==> src/rtl/mem_access_ctrl.sv <==
// Single-outstanding initiator for the memory_unit bus: valid/ready request in, one bus access, valid/ready response out.
// Optional build macro WRITE_VERIFY_EN adds a read-back of every write and reports mismatches on rsp_err.
module mem_access_ctrl #(
  parameter int ADDR_W       = 3,
  parameter int DATA_W       = 8,
  parameter int READ_LATENCY = 1
) (
  input  logic              clk,
  input  logic              rst_n,
  input  logic              req_valid,
  output logic              req_ready,
  input  logic              req_write,
  input  logic [ADDR_W-1:0] req_addr,
  input  logic [DATA_W-1:0] req_wdata,
  output logic              rsp_valid,
  input  logic              rsp_ready,
  output logic              rsp_write,
  output logic [DATA_W-1:0] rsp_rdata,
  output logic              rsp_err,
  output logic              mem_select,
  output logic              mem_op,
  output logic [ADDR_W-1:0] mem_addr,
  output logic [DATA_W-1:0] mem_data_in,
  input  logic [DATA_W-1:0] mem_data_out
);

  typedef enum logic [2:0] {
    IDLE   = 3'd0,
    ACCESS = 3'd1,
    VERIFY = 3'd2,
    WAIT   = 3'd3,
    RESP   = 3'd4
  } state_t;

  state_t state, state_nx;

  logic              write_q, write_nx;
  logic [ADDR_W-1:0] addr_q, addr_nx;
  logic [2:0]        cnt_q, cnt_nx;
`ifdef WRITE_VERIFY_EN
  logic [DATA_W-1:0] wdata_q, wdata_nx;
`endif

  logic              req_ready_nx;
  logic              rsp_valid_nx;
  logic              rsp_write_nx;
  logic [DATA_W-1:0] rsp_rdata_nx;
  logic              rsp_err_nx;
  logic              mem_select_nx;
  logic              mem_op_nx;
  logic [ADDR_W-1:0] mem_addr_nx;
  logic [DATA_W-1:0] mem_data_in_nx;

  // Every output is a flop; the comb block computes next-cycle output values
  // alongside the next state so that bus strobes line up with the state.
  always_comb begin
    state_nx       = state;
    write_nx       = write_q;
    addr_nx        = addr_q;
    cnt_nx         = cnt_q;
`ifdef WRITE_VERIFY_EN
    wdata_nx       = wdata_q;
`endif
    req_ready_nx   = 1'b0;
    rsp_valid_nx   = rsp_valid;
    rsp_write_nx   = rsp_write;
    rsp_rdata_nx   = rsp_rdata;
    rsp_err_nx     = rsp_err;
    mem_select_nx  = 1'b0;
    mem_op_nx      = 1'b0;
    mem_addr_nx    = '0;
    mem_data_in_nx = '0;

    case (state)
      IDLE: begin
        req_ready_nx = 1'b1;
        if (req_valid && req_ready) begin
          state_nx       = ACCESS;
          req_ready_nx   = 1'b0;
          write_nx       = req_write;
          addr_nx        = req_addr;
`ifdef WRITE_VERIFY_EN
          wdata_nx       = req_write ? req_wdata : '0;
`endif
          mem_select_nx  = 1'b1;
          mem_op_nx      = req_write;
          mem_addr_nx    = req_addr;
          mem_data_in_nx = req_write ? req_wdata : '0;
        end
      end

      ACCESS: begin
        if (write_q) begin
`ifdef WRITE_VERIFY_EN
          state_nx      = VERIFY;
          mem_select_nx = 1'b1;
          mem_addr_nx   = addr_q;
`else
          state_nx      = RESP;
          rsp_valid_nx  = 1'b1;
          rsp_write_nx  = 1'b1;
          rsp_rdata_nx  = '0;
          rsp_err_nx    = 1'b0;
`endif
        end else begin
          state_nx = WAIT;
          cnt_nx   = 3'(READ_LATENCY);
        end
      end

      VERIFY: begin
        state_nx = WAIT;
        cnt_nx   = 3'(READ_LATENCY);
      end

      WAIT: begin
        if (cnt_q == 3'd1) begin
          state_nx     = RESP;
          rsp_valid_nx = 1'b1;
          rsp_write_nx = write_q;
          rsp_rdata_nx = mem_data_out;
`ifdef WRITE_VERIFY_EN
          rsp_err_nx   = write_q && (mem_data_out != wdata_q);
`else
          rsp_err_nx   = 1'b0;
`endif
        end else begin
          cnt_nx = cnt_q - 3'd1;
        end
      end

      RESP: begin
        if (rsp_ready) begin
          state_nx     = IDLE;
          req_ready_nx = 1'b1;
          rsp_valid_nx = 1'b0;
          rsp_write_nx = 1'b0;
          rsp_rdata_nx = '0;
          rsp_err_nx   = 1'b0;
        end
      end

      default: begin
        state_nx     = IDLE;
        req_ready_nx = 1'b1;
        rsp_valid_nx = 1'b0;
        rsp_write_nx = 1'b0;
        rsp_rdata_nx = '0;
        rsp_err_nx   = 1'b0;
      end
    endcase
  end

  always_ff @(posedge clk or negedge rst_n) begin
    if (!rst_n) begin
      state       <= IDLE;
      write_q     <= 1'b0;
      addr_q      <= '0;
      cnt_q       <= '0;
`ifdef WRITE_VERIFY_EN
      wdata_q     <= '0;
`endif
      req_ready   <= 1'b1;
      rsp_valid   <= 1'b0;
      rsp_write   <= 1'b0;
      rsp_rdata   <= '0;
      rsp_err     <= 1'b0;
      mem_select  <= 1'b0;
      mem_op      <= 1'b0;
      mem_addr    <= '0;
      mem_data_in <= '0;
    end else begin
      state       <= state_nx;
      write_q     <= write_nx;
      addr_q      <= addr_nx;
      cnt_q       <= cnt_nx;
`ifdef WRITE_VERIFY_EN
      wdata_q     <= wdata_nx;
`endif
      req_ready   <= req_ready_nx;
      rsp_valid   <= rsp_valid_nx;
      rsp_write   <= rsp_write_nx;
      rsp_rdata   <= rsp_rdata_nx;
      rsp_err     <= rsp_err_nx;
      mem_select  <= mem_select_nx;
      mem_op      <= mem_op_nx;
      mem_addr    <= mem_addr_nx;
      mem_data_in <= mem_data_in_nx;
    end
  end

endmodule

==> config.mk <==
export PLATFORM = ihp-sg13g2
export DESIGN_NAME = mem_access_ctrl
export DESIGN_NICKNAME = d
export VERILOG_FILES = /design/src/rtl/mem_access_ctrl.sv
export SDC_FILE = /design/constraint.sdc
export NUM_CORES = 1
export LEC_CHECK = 0
export ABC_AREA = 1
export BUFFER_PORTS_ARGS = -buffer_cell sg13g2_buf_2
export CAP_MARGIN = 20
export CORE_UTILIZATION = 50
export DETAILED_ROUTE_END_ITERATION = 7
export PLACE_DENSITY = 0.83
export SYNTH_ARGS = -nofsm -noshare
export SYNTH_HDL_FRONTEND = slang
export SYNTH_SLANG_ARGS = --single-unit
==> constraint.sdc <==
create_clock -name clk -period 1.17 [get_ports clk]
set_input_delay 0.117 -clock clk [delete_from_list [all_inputs] [get_ports clk]]
set_output_delay 0.117 -clock clk [all_outputs]
set_load 0.005 [all_outputs]
Word-level counts from Yosys, hierarchy flattened
Cells that the tools add are included.

Register bits after elaboration: 32. Input bits: 24. Output and inout bits: 25. Word-level logic and storage cells: 67.

Add/sub/neg operators: 1. Equality and inequality tests: 11. Mux-type cells: 33. Bitwise operators: 1. Reductions and logical operators: 9.

Operators by type and width (count): 8-bit two-way mux (6); 8-bit case mux with 4 select lines (1); 3-bit two-way mux (8); 3-bit case mux with 5 select lines (1); 1-bit two-way mux (12); 2-bit != test, second input constant (6); 1-bit case mux with 4 select lines (3); 3-bit case mux with 3 select lines (1); 3-bit by 1-bit equality test with 1-bit output, second input constant (2); 3-bit by 2-bit equality test with 1-bit output, second input constant (2); 3-bit AND reduction (2); 4-bit AND reduction (1); 3-bit equality test, second input constant (1); 3-bit logical NOT (1); 1-bit case mux with 3 select lines (1); 3-bit nonzero test (1); 3-bit OR reduction (1); 3-bit by 1-bit subtractor with 3-bit output, second input constant (1); 2-bit AND reduction (1); 2-bit OR reduction (1); 1-bit logical AND (1); 1-bit inverter (1).

Depth between registers and ports, before layout
Gate-level depths: netlist (run 1).

Depth after elaboration: 4. Gate-level depth with buffers: 9. Mapped depth without buffers: 9.

Least setup slack after synthesis (run 1)
Ideal clock, no wire load.

Path type: flip-flop to flip-flop. Start: reg state[2]. End: reg rsp_rdata[0]. Setup time: 0.118 ns. Data arrival time: 0.699 ns. Data required time: 1.052 ns. Slack: 0.353 ns. Stages on the path, launching flop included: 7. Buffers on the path: 0. Clock period less this slack: 0.817 ns. Path through: dfrbpq_1 nor3_1 inv_1 nand3_1 nor2_2 nand2_1 nand2_1.

Longest elaborated chain between the ends: 4. Elaborated cells between the ends (all ways): 12. Those cells by class: eq/ne (7); mux (1); bitwise (1); reduce/logical (3).

RTL lines: start, declared (RTL line 35) `state_t state, state_nx;`; start signal, assigned (RTL line 173) `state <= state_nx;`; 3-bit by 2-bit equality test with 1-bit output or 3-bit logical NOT (tied branches) (RTL line 74) `case (state)`; 2-bit OR reduction (no line); 1-bit inverter (no line); 4-bit AND reduction (no line); end signal, assigned (RTL line 183) `rsp_rdata <= rsp_rdata_nx;`; end, declared (RTL line 18) `output logic [DATA_W-1:0] rsp_rdata,`.

Several ways; a longest one is shown, not always the timed one. A chain may end at the register's enable or synchronous reset.

Worst setup path after layout (run 1)
Start: reg state[1]. End: reg rsp_rdata[6].

Same word-level chain as after synthesis.

==> results of run 1 <==
-- synth_stat cells --
master / instances
nand2_1: 34
dfrbpq_1: 31
nor2b_1: 20
inv_1: 15
o21ai_1: 7
nand2_2: 6
nand3_1: 6
a21oi_1: 3
nor2_2: 3
nor3_1: 3
inv_4: 2
nor2_1: 2
buf_1: 1
nand2b_1: 1
nor3_2: 1
tielo: 1
-- registers in the layout, summed over array words and instances, names as in the netlist --
signal and flops:
mem_addr 3, rsp_rdata 8, state 3, cnt_q 3
req_ready 1, mem_op 1, mem_select 1, rsp_write 1
write_q 1, rsp_valid 1, mem_data_in 8
-- final cells by class --
| class | instances | area, sq um | area share, % |
|---|---|---|---|
| Inverter | 17 | 103 | 3.51 |
| Clock inverter | 1 | 5.44 | 0.185 |
| Sequential cell | 31 | 1520 | 51.6 |
| Timing Repair Buffer | 55 | 488 | 16.6 |
| Clock buffer | 9 | 81.6 | 2.77 |
| Multi-Input combinational cell | 86 | 738 | 25.1 |
| Tie cell | 1 | 7.26 | 0.247 |
-- through the flow --
| step | area [sq um] | cells | worst slack [ns] | power (mW) | utilization [%] |
|---|---|---|---|---|---|
| 2_1_floorplan | 2380 | 136 | 0.353 | 2.39 | - |
| 3_3_place_gp | 2850 | 190 | 0.196 | 2.70 | 64.7 |
| 3_5_place_dp | 2850 | 190 | 0.122 | 2.75 | 64.7 |
| 4_1_cts | 2940 | 200 | 0.0955 | 3.11 | 66.7 |
| 5_1_grt | 2940 | 200 | 0.0329 | 3.28 | 66.7 |
| 6_report | 2940 | 200 | 0.153 | 3.09 | 66.7 |
-- placed cells by master, fill, tap and decap left out --
master    instances
o21ai_1           7
inv_1            16
a21oi_1           3
nor2_1            2
nor3_1            3
nand2_2           6
nand2b_1          1
nand2_1          34
nand3_1           6
buf_1             6
buf_2            58
nor2b_1          20
nor2_2            3
tielo             1
dfrbpq_1         31
nor3_2            1
inv_4             2
-- cells by family after synthesis --
| group | count (synthesis) |
|---|---|
| simple gates | 76 |
| flops | 31 |
| buf+inv | 18 |
| compound gates | 10 |
| other cells | 1 |
-- power by group through the flow --
| stage | sequential [mW] | combinational [mW] | clock, mW |
|---|---|---|---|
| finish | 1.92 | 0.803 | 0.374 |
| global route | 1.94 | 0.922 | 0.428 |
| CTS | 1.92 | 0.807 | 0.385 |
| detailed placement | 1.94 | 0.805 | 0 |
| global placement | 1.93 | 0.768 | 0 |
| floorplan | 1.92 | 0.470 | 0 |
-- worst register-to-register path: stages, from the launching register on --
cell and delay (ns):
dfrbpq_1 0.25, nor2_2 0.08, nand2_2 0.05, inv_1 0.05
nor3_1 0.16, nand2_2 0.09, buf_2 0.13, nand2_1 0.05
nand2_1 0.04
-- metal layers --
| layer | track usage [%] | vias up | share of wire, % |
|---|---|---|---|
| Metal1 | - | 569 | - |
| Metal2 | 16.3 | 426 | 59 |
| Metal3 | 8.18 | 22 | 39 |
| Metal4 | 0 | 0 | 2.0 |
| Metal5 | 0 | - | 0 |
-- how the worst max path moves through the flow --
| stage | startpoint | endpoint | slack (ns) |
|---|---|---|---|
| 2_1_floorplan | state[2]$_DFFE_PN0P_ | rsp_rdata[0]$_DFFE_PN0P_ | 0.35 |
| 3_3_place_gp | state[1]$_DFFE_PN0P_ | rsp_rdata[5]$_DFFE_PN0P_ | 0.20 |
| 3_5_place_dp | state[1]$_DFFE_PN0P_ | rsp_rdata[6]$_DFFE_PN0P_ | 0.12 |
| 4_1_cts | state[1]$_DFFE_PN0P_ | rsp_rdata[6]$_DFFE_PN0P_ | 0.1 |
| 5_1_grt | state[2]$_DFFE_PN0P_ | rsp_rdata[6]$_DFFE_PN0P_ | 0.03 |
| 6_report | state[1]$_DFFE_PN0P_ | rsp_rdata[6]$_DFFE_PN0P_ | 0.15 |
-- repair_timing --
action                                  in CTS  in global routing
hold endpoints to repair                     0                  0
gates resized for setup                      0                  1
endpoints found under the setup margin       0                  6
==> summary.md, run 1 <==
| Metric | Value |
|---|---|
| Buf/Inv on CP | `2` |
| Flop-to-flop setup slack | `0.15 ns` |
| Die area | `0.0108 sq mm` |
| Max IR drop VDD | `14.0 mV` |
| Yosys reg bits | `31` |
| Synth top area cells | `dfrbpq_1, nand2_1, nor2b_1, inv_1, nand2_2` |
| Routed Antenna Nets | `0` |
| Via/cell ratio | `5.09` |
| Final Hold Fails | `0` |
| Global route overflow | `0` |
| Largest net degree at the start of global routing | `9` |
| Clock Tree Buf Depth | `2` |
| NetSw | `802 uW` |
| TritonCTS clock tree | `done` |
| Hold Startpoint | `req_addr[2]` |
| Final Max Slew Viols | `0` |
| Yosys cell types | `16` |
| XOR/XNOR Fraction of Synth Area | `0%` |
| Worst flop-to-flop path startpoint | `state[1]$_DFFE_PN0P_` |
| Hold EP | `mem_addr[2]$_DFF_PN0_` |
| R2R depth | `8` |
| CP Launch Type | `flip-flop` |
| Number of post-CTS setup repair buffers | `0` |
| Cells after synthesis | `136` |
| Num rows | `17` |
| Drt first pass iters | `4` |
| Clock Skew | `0.00812 ns` |
| WP data arrival | `1.13 ns` |
| Well Taps | `0` |
| Pins over their fanout limit | `0` |
| Post-Syn Nets | `160` |
| Total negative slack | `0 ns` |
| Vias in the first global route | `1060` |
| Syn Area/Cell | `17.5 sq um` |
| CP Cell Sequence | `nor2_2, nand2_2, inv_1, nor3_1, nand2_2, buf_2, nand2_1, nand2_1` |
| Critical Path Stages | `8` |
| WP data required | `1.28 ns` |
| Clk sinks | `31` |
| H-tree depth reported by CTS | `3` |
| Largest family of logic cells by synthesized area | `simple AND/OR/NAND/NOR gates` |
| Later-pin clock latency in the skew report | `0.23 ns` |
| Top Family by Delay on Critical Path | `simple AND/OR/NAND/NOR gates` |
| Register area share after synthesis | `63.9%` |
| Crit Reg-Reg Endpoint | `rsp_rdata[6]$_DFFE_PN0P_` |
| Fillers | `220` |
| DRC | `0` |
| Crit Path Max Fanout | `8` |
| Detailed Place HPWL | `3.50 mm` |
| Crit Path Class | `flip-flop to flip-flop` |
| Wl on Metal2 | `2.47 mm` |
| Status | `complete, no violations` |
| Hold-fix buffers at CTS | `0` |
| Worst Hold Path Cells | `2` |
| Fin crit share | `87.0%` |
| Seq pwr share | `62.0%` |
| I/O Buffers | `47` |
| Share of layout cells above drive strength 1 | `35.0%` |
| Root buffer cell | `buf_2` |
| WL per Instance | `21.1 um` |
| Post-synthesis compound-gate area fraction | `3.82%` |
| Synthesis Warnings | `1` |
| Tmin final | `1.02 ns` |
| I/O pin count | `49` |
| Slew headroom | `91.2%` |
| CORE AREA | `0.00441 sq mm` |
| Actual slew at the worst max-slew pin | `0.220 ns` |
| Antenna Cells | `0` |
| Setup violation total in the final timing report | `0` |
| Int Pwr | `2.29 mW` |
| Total track usage | `5.86%` |
| CP Capture Type | `flip-flop` |
| RSZ-0062 raised after global routing | `false` |
| Total Wirelength | `4.21 mm` |
| Global-route wire length before repair | `6.67 mm` |
| Leading area contributor after synthesis | `dfrbpq_1` |
| Comb pwr share | `25.9%` |
| Crit-path max cell delay | `0.25 ns` |
| Sw Ratio | `25.9%` |
| Inserted Clock Buffers | `9` |
| Mapped Area | `0.00238 sq mm` |
| Final hold slack | `0.0280 ns` |
| Worst hold path class | `input pin to flip-flop` |
| # Max-Cap Violations | `0` |
| PD cells | `1050 mW/mm^2` |
| Area share of the largest cell type after synthesis | `63.9%` |
| Area grow syn2layout | `23.9%` |
| Clock power frac | `12.1%` |
| Mux cell area share after synthesis | `0%` |
| Metal4 WL post-DR | `84 um` |
| Initial antenna violation count | `0` |
| Reg clk slew, reported paths | `0.05 ns` |
| Metal3 WL post-DR | `1.66 mm` |
| Height of the die | `104 um` |
| Nets | `225` |
| Leak | `109 nW` |
| Gpl congestion | `0.470` |
| Initial core utilization | `53.8%` |
| Post-synthesis simple-gate area fraction | `27.3%` |
| Worst path slowest cell | `dfrbpq_1` |
| Chip Width | `104 um` |
| Drt first-iter violations | `59` |
| DR vias | `1017` |
| FMAX | `983 MHz` |
Note: power is estimated with default switching activity, not from simulation.
==> run 2: changes to the inputs <==
--- a/config.mk
+++ b/config.mk
@@ -10,7 +10,7 @@
 export CAP_MARGIN = 20
 export CORE_UTILIZATION = 50
 export DETAILED_ROUTE_END_ITERATION = 7
-export PLACE_DENSITY = 0.83
+export PLACE_DENSITY = 0.81
 export SYNTH_ARGS = -nofsm -noshare
 export SYNTH_HDL_FRONTEND = slang
 export SYNTH_SLANG_ARGS = --single-unit
==> run 2 against run 1 <==
Hold slack improved by 0.0086 ns. Sequential cell count unchanged. Sequential share of layout area decreased by 0.19 points. Register-to-register slack got worse by 0.03 ns. Global-route usage about the same. Sequential power about the same. Clock skew decreased by 0.0010 ns. Maximum frequency decreased by 3.2%. Clock power about the same. Final cell count increased by 0.50%.
==> summary.md, run 2 (synthesis results as in run 1) <==
| Metric | Value |
|---|---|
| Area after DPL | `0.00287 sq mm (+0.44%)` |
| # Max-Cap Violations | `0 (unchanged)` |
| Max IR drop VDD | `10.7 mV (-24%)` |
| Sw Ratio | `25.8% (-0.081 points)` |
| Wl on Metal2 | `2.53 mm (+2.5%)` |
| I/O Buffers | `47 (unchanged)` |
| TritonCTS clock tree | `done` |
| FMAX | `951 MHz (-3.2%)` |
| Comb pwr share | `25.5% (-0.4 points)` |
| WP data required | `1.28 ns (about the same)` |
| Post-cts resize count | `0 (unchanged)` |
| CORE AREA | `0.00441 sq mm (unchanged)` |
| Clk sinks | `31 (unchanged)` |
| Crit Path Max Fanout | `7 (-1)` |
| Num rows | `17 (unchanged)` |
| Hold-fix buffers at CTS | `0 (unchanged)` |
| Commonest non-fill, non-tap cell in the layout | `buf_2` |
| CP Cell Sequence | `nand2_2, nor2_2, nand2_2, nand2_1, inv_1, nand2_2, buf_1, nand2_1, nand2_1` |
| Root buffer cell | `buf_2` |
| Reg clk slew, reported paths | `0.05 ns (about the same)` |
| Chip Width | `104 um (unchanged)` |
| Share of layout cells above drive strength 1 | `34.3% (-0.67 points)` |
| Hold Startpoint | `req_wdata[6]` |
| CP Capture Type | `flip-flop` |
| Well Taps | `0 (unchanged)` |
| WL per Instance | `21.2 um (+0.85%)` |
| RSZ-0062 raised after global routing | `false` |
| Total track usage | `5.85% (-0.0097 points)` |
| Worst Setup SP | `state[0]$_DFFE_PN0P_` |
| Antenna Cells | `0 (unchanged)` |
| Int Pwr | `2.28 mW (-0.46%)` |
| Die area | `0.0108 sq mm (unchanged)` |
| Clock Tree Buf Depth | `2 (unchanged)` |
| Actual slew at the worst max-slew pin | `0.218 ns (-0.00247 ns)` |
| Slew headroom | `91.3% (+0.099 points)` |
| Crit-path max cell delay | `0.24 ns (about the same)` |
| WP data arrival | `1.16 ns (+0.03 ns)` |
| Nets | `226 (+0.44%)` |
| Largest net degree at the start of global routing | `9 (unchanged)` |
| I/O pin count | `49 (unchanged)` |
| Number of post-CTS setup repair buffers | `0 (unchanged)` |
| Area grow syn2layout | `24.4%` |
| H-tree depth reported by CTS | `3 (unchanged)` |
| Initial core utilization | `53.8% (unchanged)` |
| Tmin final | `1.05 ns (+0.0341 ns)` |
| Vias in the first global route | `1095 (+3.3%)` |
| Clock Skew | `0.00711 ns (-0.00101 ns)` |
| Largest registers | `mem_data_in: 8 flops, rsp_rdata: 8 flops` |
| Drt first-iter violations | `97 (+64%)` |
| Worst flop-to-flop path startpoint | `state[0]$_DFFE_PN0P_` |
| PD cells | `1040 mW/mm^2 (-0.94%)` |
| Global route overflow | `0 (unchanged)` |
| NetSw | `795 uW (-0.88%)` |
| Total negative slack | `0 ns (unchanged)` |
| Fin crit share | `89.9% (+2.9 points)` |
| DR vias | `1037 (+2.0%)` |
| Via/cell ratio | `5.16 (+1.5%)` |
| Worst path slowest cell | `dfrbpq_1` |
| Fillers | `201 (-8.6%)` |
| Inserted Clock Buffers | `9 (unchanged)` |
| Metal3 WL post-DR | `1.62 mm (-2.2%)` |
| Global-route wire length before repair | `6.81 mm (+2.1%)` |
| Final Hold Fails | `0 (unchanged)` |
| Most frequent cells in the layout | `buf_2, nand2_1, dfrbpq_1` |
| Status | `complete, no violations` |
| Clock power frac | `12.1% (about the same)` |
| CP Launch Type | `flip-flop` |
| Final Max Slew Viols | `0 (unchanged)` |
| Height of the die | `104 um (unchanged)` |
| Crit Path Class | `flip-flop to flip-flop` |
| Post-route cell area | `0.00295 sq mm (+0.37%)` |
| Later-pin clock latency in the skew report | `0.23 ns (about the same)` |
| Initial antenna violation count | `0 (unchanged)` |
| Routed Antenna Nets | `0 (unchanged)` |
| DRC | `0 (unchanged)` |
| Seq pwr share | `62.4% (+0.4 points)` |
| Flop-to-flop setup slack | `0.12 ns (-0.03 ns)` |
| Setup violation total in the final timing report | `0 (unchanged)` |
| Worst hold path class | `input pin to flip-flop` |
| Drt first pass iters | `4 (unchanged)` |
| Metal4 WL post-DR | `104 um (+24%)` |
| Pins over their fanout limit | `0 (unchanged)` |
| Leak | `112 nW (+2.0%)` |
| Gpl congestion | `0.471 (about the same)` |
| Total Wirelength | `4.27 mm (+1.4%)` |
| Detailed Place HPWL | `3.49 mm (-0.24%)` |
## run 2: cell types whose count changed in the layout (fill, tap and decap cells not counted)
cell / delta
buf_4: +1
buf_1: +2
buf_2: -2
## run 2: metrics by stage
stage | util [%] | std cells | total power, mW | setup slack [ns] | hold slack, ns
final | 67.0 | 201 | 3.08 | 0.119 | 0.0365
after global routing | 67.0 | 201 | 3.26 | 0.0109 | 0.00990
after CTS | 67.0 | 201 | 3.10 | 0.134 | 0.0232
after detailed placement | 65.0 | 191 | 2.73 | 0.158 | 0.271
after global placement | 65.0 | 191 | 2.70 | 0.181 | 0.270
after floorplan | - | 136 | 2.39 | 0.353 | 0.207
## run 2: worst max-delay path, delay by kind of cell (launching register included)
kind,cells,cell delay (ns)
buffers and inverters,2,0.19
DFF,1,0.24
and+or+nand+nor,7,0.51
## run 2: final timing paths
path | endpoint | depth (start not counted)
max | rsp_rdata[6]$_DFFE_PN0P_ | 9
min | mem_data_in[6]$_DFF_PN0_ | 2
max reg2reg | rsp_rdata[6]$_DFFE_PN0P_ | 9
min reg2reg | rsp_rdata[0]$_DFFE_PN0P_ | 2
max in group asynchronous | mem_data_in[4]$_DFF_PN0_ | 3
min in group asynchronous | rsp_write$_DFFE_PN0P_ | 1
## run 2: layout make-up
type                       count  area [sq um]  area share, %
clock inverter                 1          5.44          0.184
tie                            1          7.26          0.246
multi-input combinational     86           738           25.0
sequential                    31          1520           51.4
timing repair buffer          56           499           16.9
inverter                      17           103           3.50
clock buffer                   9          81.6           2.76
## run 2: power groups by stage
stage,clock network [mW],registers (mW),logic (mW)
2_1_floorplan,0,1.92,0.470
3_3_place_gp,0,1.93,0.764
3_5_place_dp,0,1.94,0.789
4_1_cts,0.387,1.92,0.794
5_1_grt,0.426,1.94,0.898
6_report,0.372,1.92,0.785
## run 2: metal layers
layer / share of wire, % / GRT usage [%] / vias to the layer above
Metal2: 59 / 16.3 / 438
Metal1: - / - / 571
Metal3: 38 / 8.15 / 25
Metal5: 0.28 / 0 / -
Metal4: 2.4 / 0 / 3
==> run 3: changes to the inputs <==
--- a/config.mk
+++ b/config.mk
@@ -11,6 +11,7 @@
 export CORE_UTILIZATION = 50
 export DETAILED_ROUTE_END_ITERATION = 7
 export PLACE_DENSITY = 0.81
+export RECOVER_POWER = 50
 export SYNTH_ARGS = -nofsm -noshare
 export SYNTH_HDL_FRONTEND = slang
 export SYNTH_SLANG_ARGS = --single-unit
==> run 3 against run 2 <==
Worst setup slack worse by 0.0014 ns. Sequential cell count stayed put. Critical path type unchanged. First-iteration DRC count is 18% lower. Utilization is 0.70 points lower. Total power is 0.29% lower. Sequential power hardly changed. Final cell count stayed put. Hold slack worse by 0.0018 ns. Maximum frequency is 0.13% lower. Non-clock buffer count stayed put.
==> summary.md, run 3 (synthesis results as in run 1) <==
| Metric | Value |
|---|---|
| Status | `complete, no violations` |
| PD cells | `1050 mW/mm^2 (+0.76%)` |
| Detailed Place HPWL | `3.49 mm (unchanged)` |
| Comb pwr share | `25.3% (-0.2 points)` |
| CORE AREA | `0.00441 sq mm (unchanged)` |
| Antenna Cells | `0 (unchanged)` |
| Via/cell ratio | `5.10 (-1.1%)` |
| DRC | `0 (unchanged)` |
| Drt first pass iters | `4 (unchanged)` |
| Num rows | `17 (unchanged)` |
| Number of post-CTS setup repair buffers | `0 (unchanged)` |
| DR vias | `1026 (-1.1%)` |
| Chip Width | `104 um (unchanged)` |
| WP data required | `1.28 ns (about the same)` |
| CP Launch Type | `flip-flop` |
| I/O Buffers | `47 (unchanged)` |
| Tmin final | `1.05 ns (+0.00137 ns)` |
| Hold-fix buffers at CTS | `0 (unchanged)` |
| # Max-Cap Violations | `0 (unchanged)` |
| Actual slew at the worst max-slew pin | `0.220 ns (+0.00218 ns)` |
| Total negative slack | `0 ns (unchanged)` |
| Most frequent cells in the layout | `buf_2, nand2_1, dfrbpq_1` |
| Global-route wire length before repair | `6.81 mm (unchanged)` |
| Global route overflow | `0 (unchanged)` |
| Later-pin clock latency in the skew report | `0.23 ns (about the same)` |
| Total track usage | `5.85% (unchanged)` |
| Area grow syn2layout | `23.1%` |
| Die area | `0.0108 sq mm (unchanged)` |
| Worst hold path class | `input pin to flip-flop` |
| Setup violation total in the final timing report | `0 (unchanged)` |
| Non-Filler Instances | `201 (unchanged)` |
| I/O pin count | `49 (unchanged)` |
| Crit Path Max Fanout | `7 (unchanged)` |
| Crit Path Class | `flip-flop to flip-flop` |
| NetSw | `795 uW (about the same)` |
| Largest registers | `mem_data_in: 8 flops, rsp_rdata: 8 flops` |
| Largest net degree at the start of global routing | `9 (unchanged)` |
| WP data arrival | `1.17 ns (about the same)` |
| Inserted Clock Buffers | `9 (unchanged)` |
| Max IR drop VDD | `10.6 mV (-0.28%)` |
| Metal4 WL post-DR | `108 um (+3.8%)` |
| Initial antenna violation count | `0 (unchanged)` |
| Flop-to-flop setup slack | `0.12 ns (about the same)` |
| Pins over their fanout limit | `0 (unchanged)` |
| Vias in the first global route | `1095 (unchanged)` |
| Place WS | `0.158 ns (unchanged)` |
| Seq pwr share | `62.5% (about the same)` |
| Sw Ratio | `25.9% (+0.087 points)` |
| H-tree depth reported by CTS | `3 (unchanged)` |
| Total Wirelength | `4.24 mm (-0.61%)` |
| Wl on Metal2 | `2.52 mm (-0.44%)` |
| Core Util, Final | `66.3% (-0.70 points)` |
| FMAX | `950 MHz (-0.13%)` |
| Drt first-iter violations | `80 (-18%)` |
| Leak | `111 nW (-0.50%)` |
| Root buffer cell | `buf_2` |
| Placed cell count | `191 (unchanged)` |
| Reg clk slew, reported paths | `0.05 ns (about the same)` |
| Gpl congestion | `0.471 (unchanged)` |
| Post-cts resize count | `0 (unchanged)` |
| CP Capture Type | `flip-flop` |
| Int Pwr | `2.27 mW (-0.40%)` |
| WL per Instance | `21.1 um (-0.61%)` |
| Final Hold Fails | `0 (unchanged)` |
| Clock Tree Buf Depth | `2 (unchanged)` |
| Commonest non-fill, non-tap cell in the layout | `buf_2` |
| Routed Antenna Nets | `0 (unchanged)` |
| Tot Pwr | `3.07 mW (-0.29%)` |
| Setup ws final | `0.117 ns (-0.00137 ns)` |
| Initial core utilization | `53.8% (unchanged)` |
| Well Taps | `0 (unchanged)` |
| TritonCTS clock tree | `done` |
| Clk sinks | `31 (unchanged)` |
| Clock Skew | `0.00640 ns (-0.000710 ns)` |
| Final Max Slew Viols | `0 (unchanged)` |
| Share of layout cells above drive strength 1 | `27.4% (-7.0 points)` |
| Clock power frac | `12.2% (about the same)` |
| Nets | `226 (unchanged)` |
| Metal3 WL post-DR | `1.61 mm (-1.1%)` |
| Slew headroom | `91.2% (about the same)` |
| Height of the die | `104 um (unchanged)` |
| RSZ-0062 raised after global routing | `false` |
| Fin crit share | `90.0% (+0.12 points)` |
-- run 3: cell count changes in the layout (fill, tap and decap cells not counted) --
cell,previous run,this run
buf_1,8,22
buf_2,56,43
buf_4,1,0
-- run 3: power groups by stage --
stage / Sequential [mW] / Clock (mW) / Combinational (mW)
floorplan: 1.92 / 0 / 0.470
global placement: 1.93 / 0 / 0.764
detailed placement: 1.94 / 0 / 0.789
CTS: 1.92 / 0.387 / 0.794
global route: 1.93 / 0.426 / 0.889
finish: 1.92 / 0.374 / 0.776
-- run 3: final cells by class --
class                   count  area [sq um]
inverters                  17           103
tie cells                   1          7.26
flip-flops and latches     31          1520
clock inverters             1          5.44
repair buffers             56           468
fillers                   211          1490
multi-input cells          86           738
clock buffers               9          81.6
-- run 3: metrics by stage --
stage	hold slack [ns]	cell area, sq um
final	0.0347	2920
after floorplan	0.207	2380
after global placement	0.270	2870
after detailed placement	0.271	2870
after CTS	0.0232	2950
after global routing	0.00990	2920
-- run 3: final timing paths --
path | start | end | cells after the start
min in group asynchronous | rst_n | rsp_write$_DFFE_PN0P_ | 1
max in group asynchronous | rst_n | mem_data_in[4]$_DFF_PN0_ | 3
min reg2reg | rsp_rdata[0]$_DFFE_PN0P_ | rsp_rdata[0]$_DFFE_PN0P_ | 2
min | req_wdata[6] | mem_data_in[6]$_DFF_PN0_ | 2
max | state[0]$_DFFE_PN0P_ | rsp_rdata[6]$_DFFE_PN0P_ | 9
max reg2reg | state[0]$_DFFE_PN0P_ | rsp_rdata[6]$_DFFE_PN0P_ | 9
-- run 3: routing by layer --
metal | global-route usage, % | vias to the layer above | part of all wire (%)
Metal2 | 16.3 | 423 | 59
Metal4 | 0 | 3 | 2.5
Metal1 | - | 570 | -
Metal3 | 8.15 | 30 | 38
Metal5 | 0 | - | 0.28
-- run 3: worst max-delay path, cell delays in order, from the launching register on --
cell and delay [ns]:
dfrbpq_1 0.24, nand2_2 0.09, nor2_2 0.09, nand2_2 0.07, nand2_1 0.07, inv_1 0.07
nand2_2 0.08, buf_1 0.12, nand2_1 0.07, nand2_1 0.04
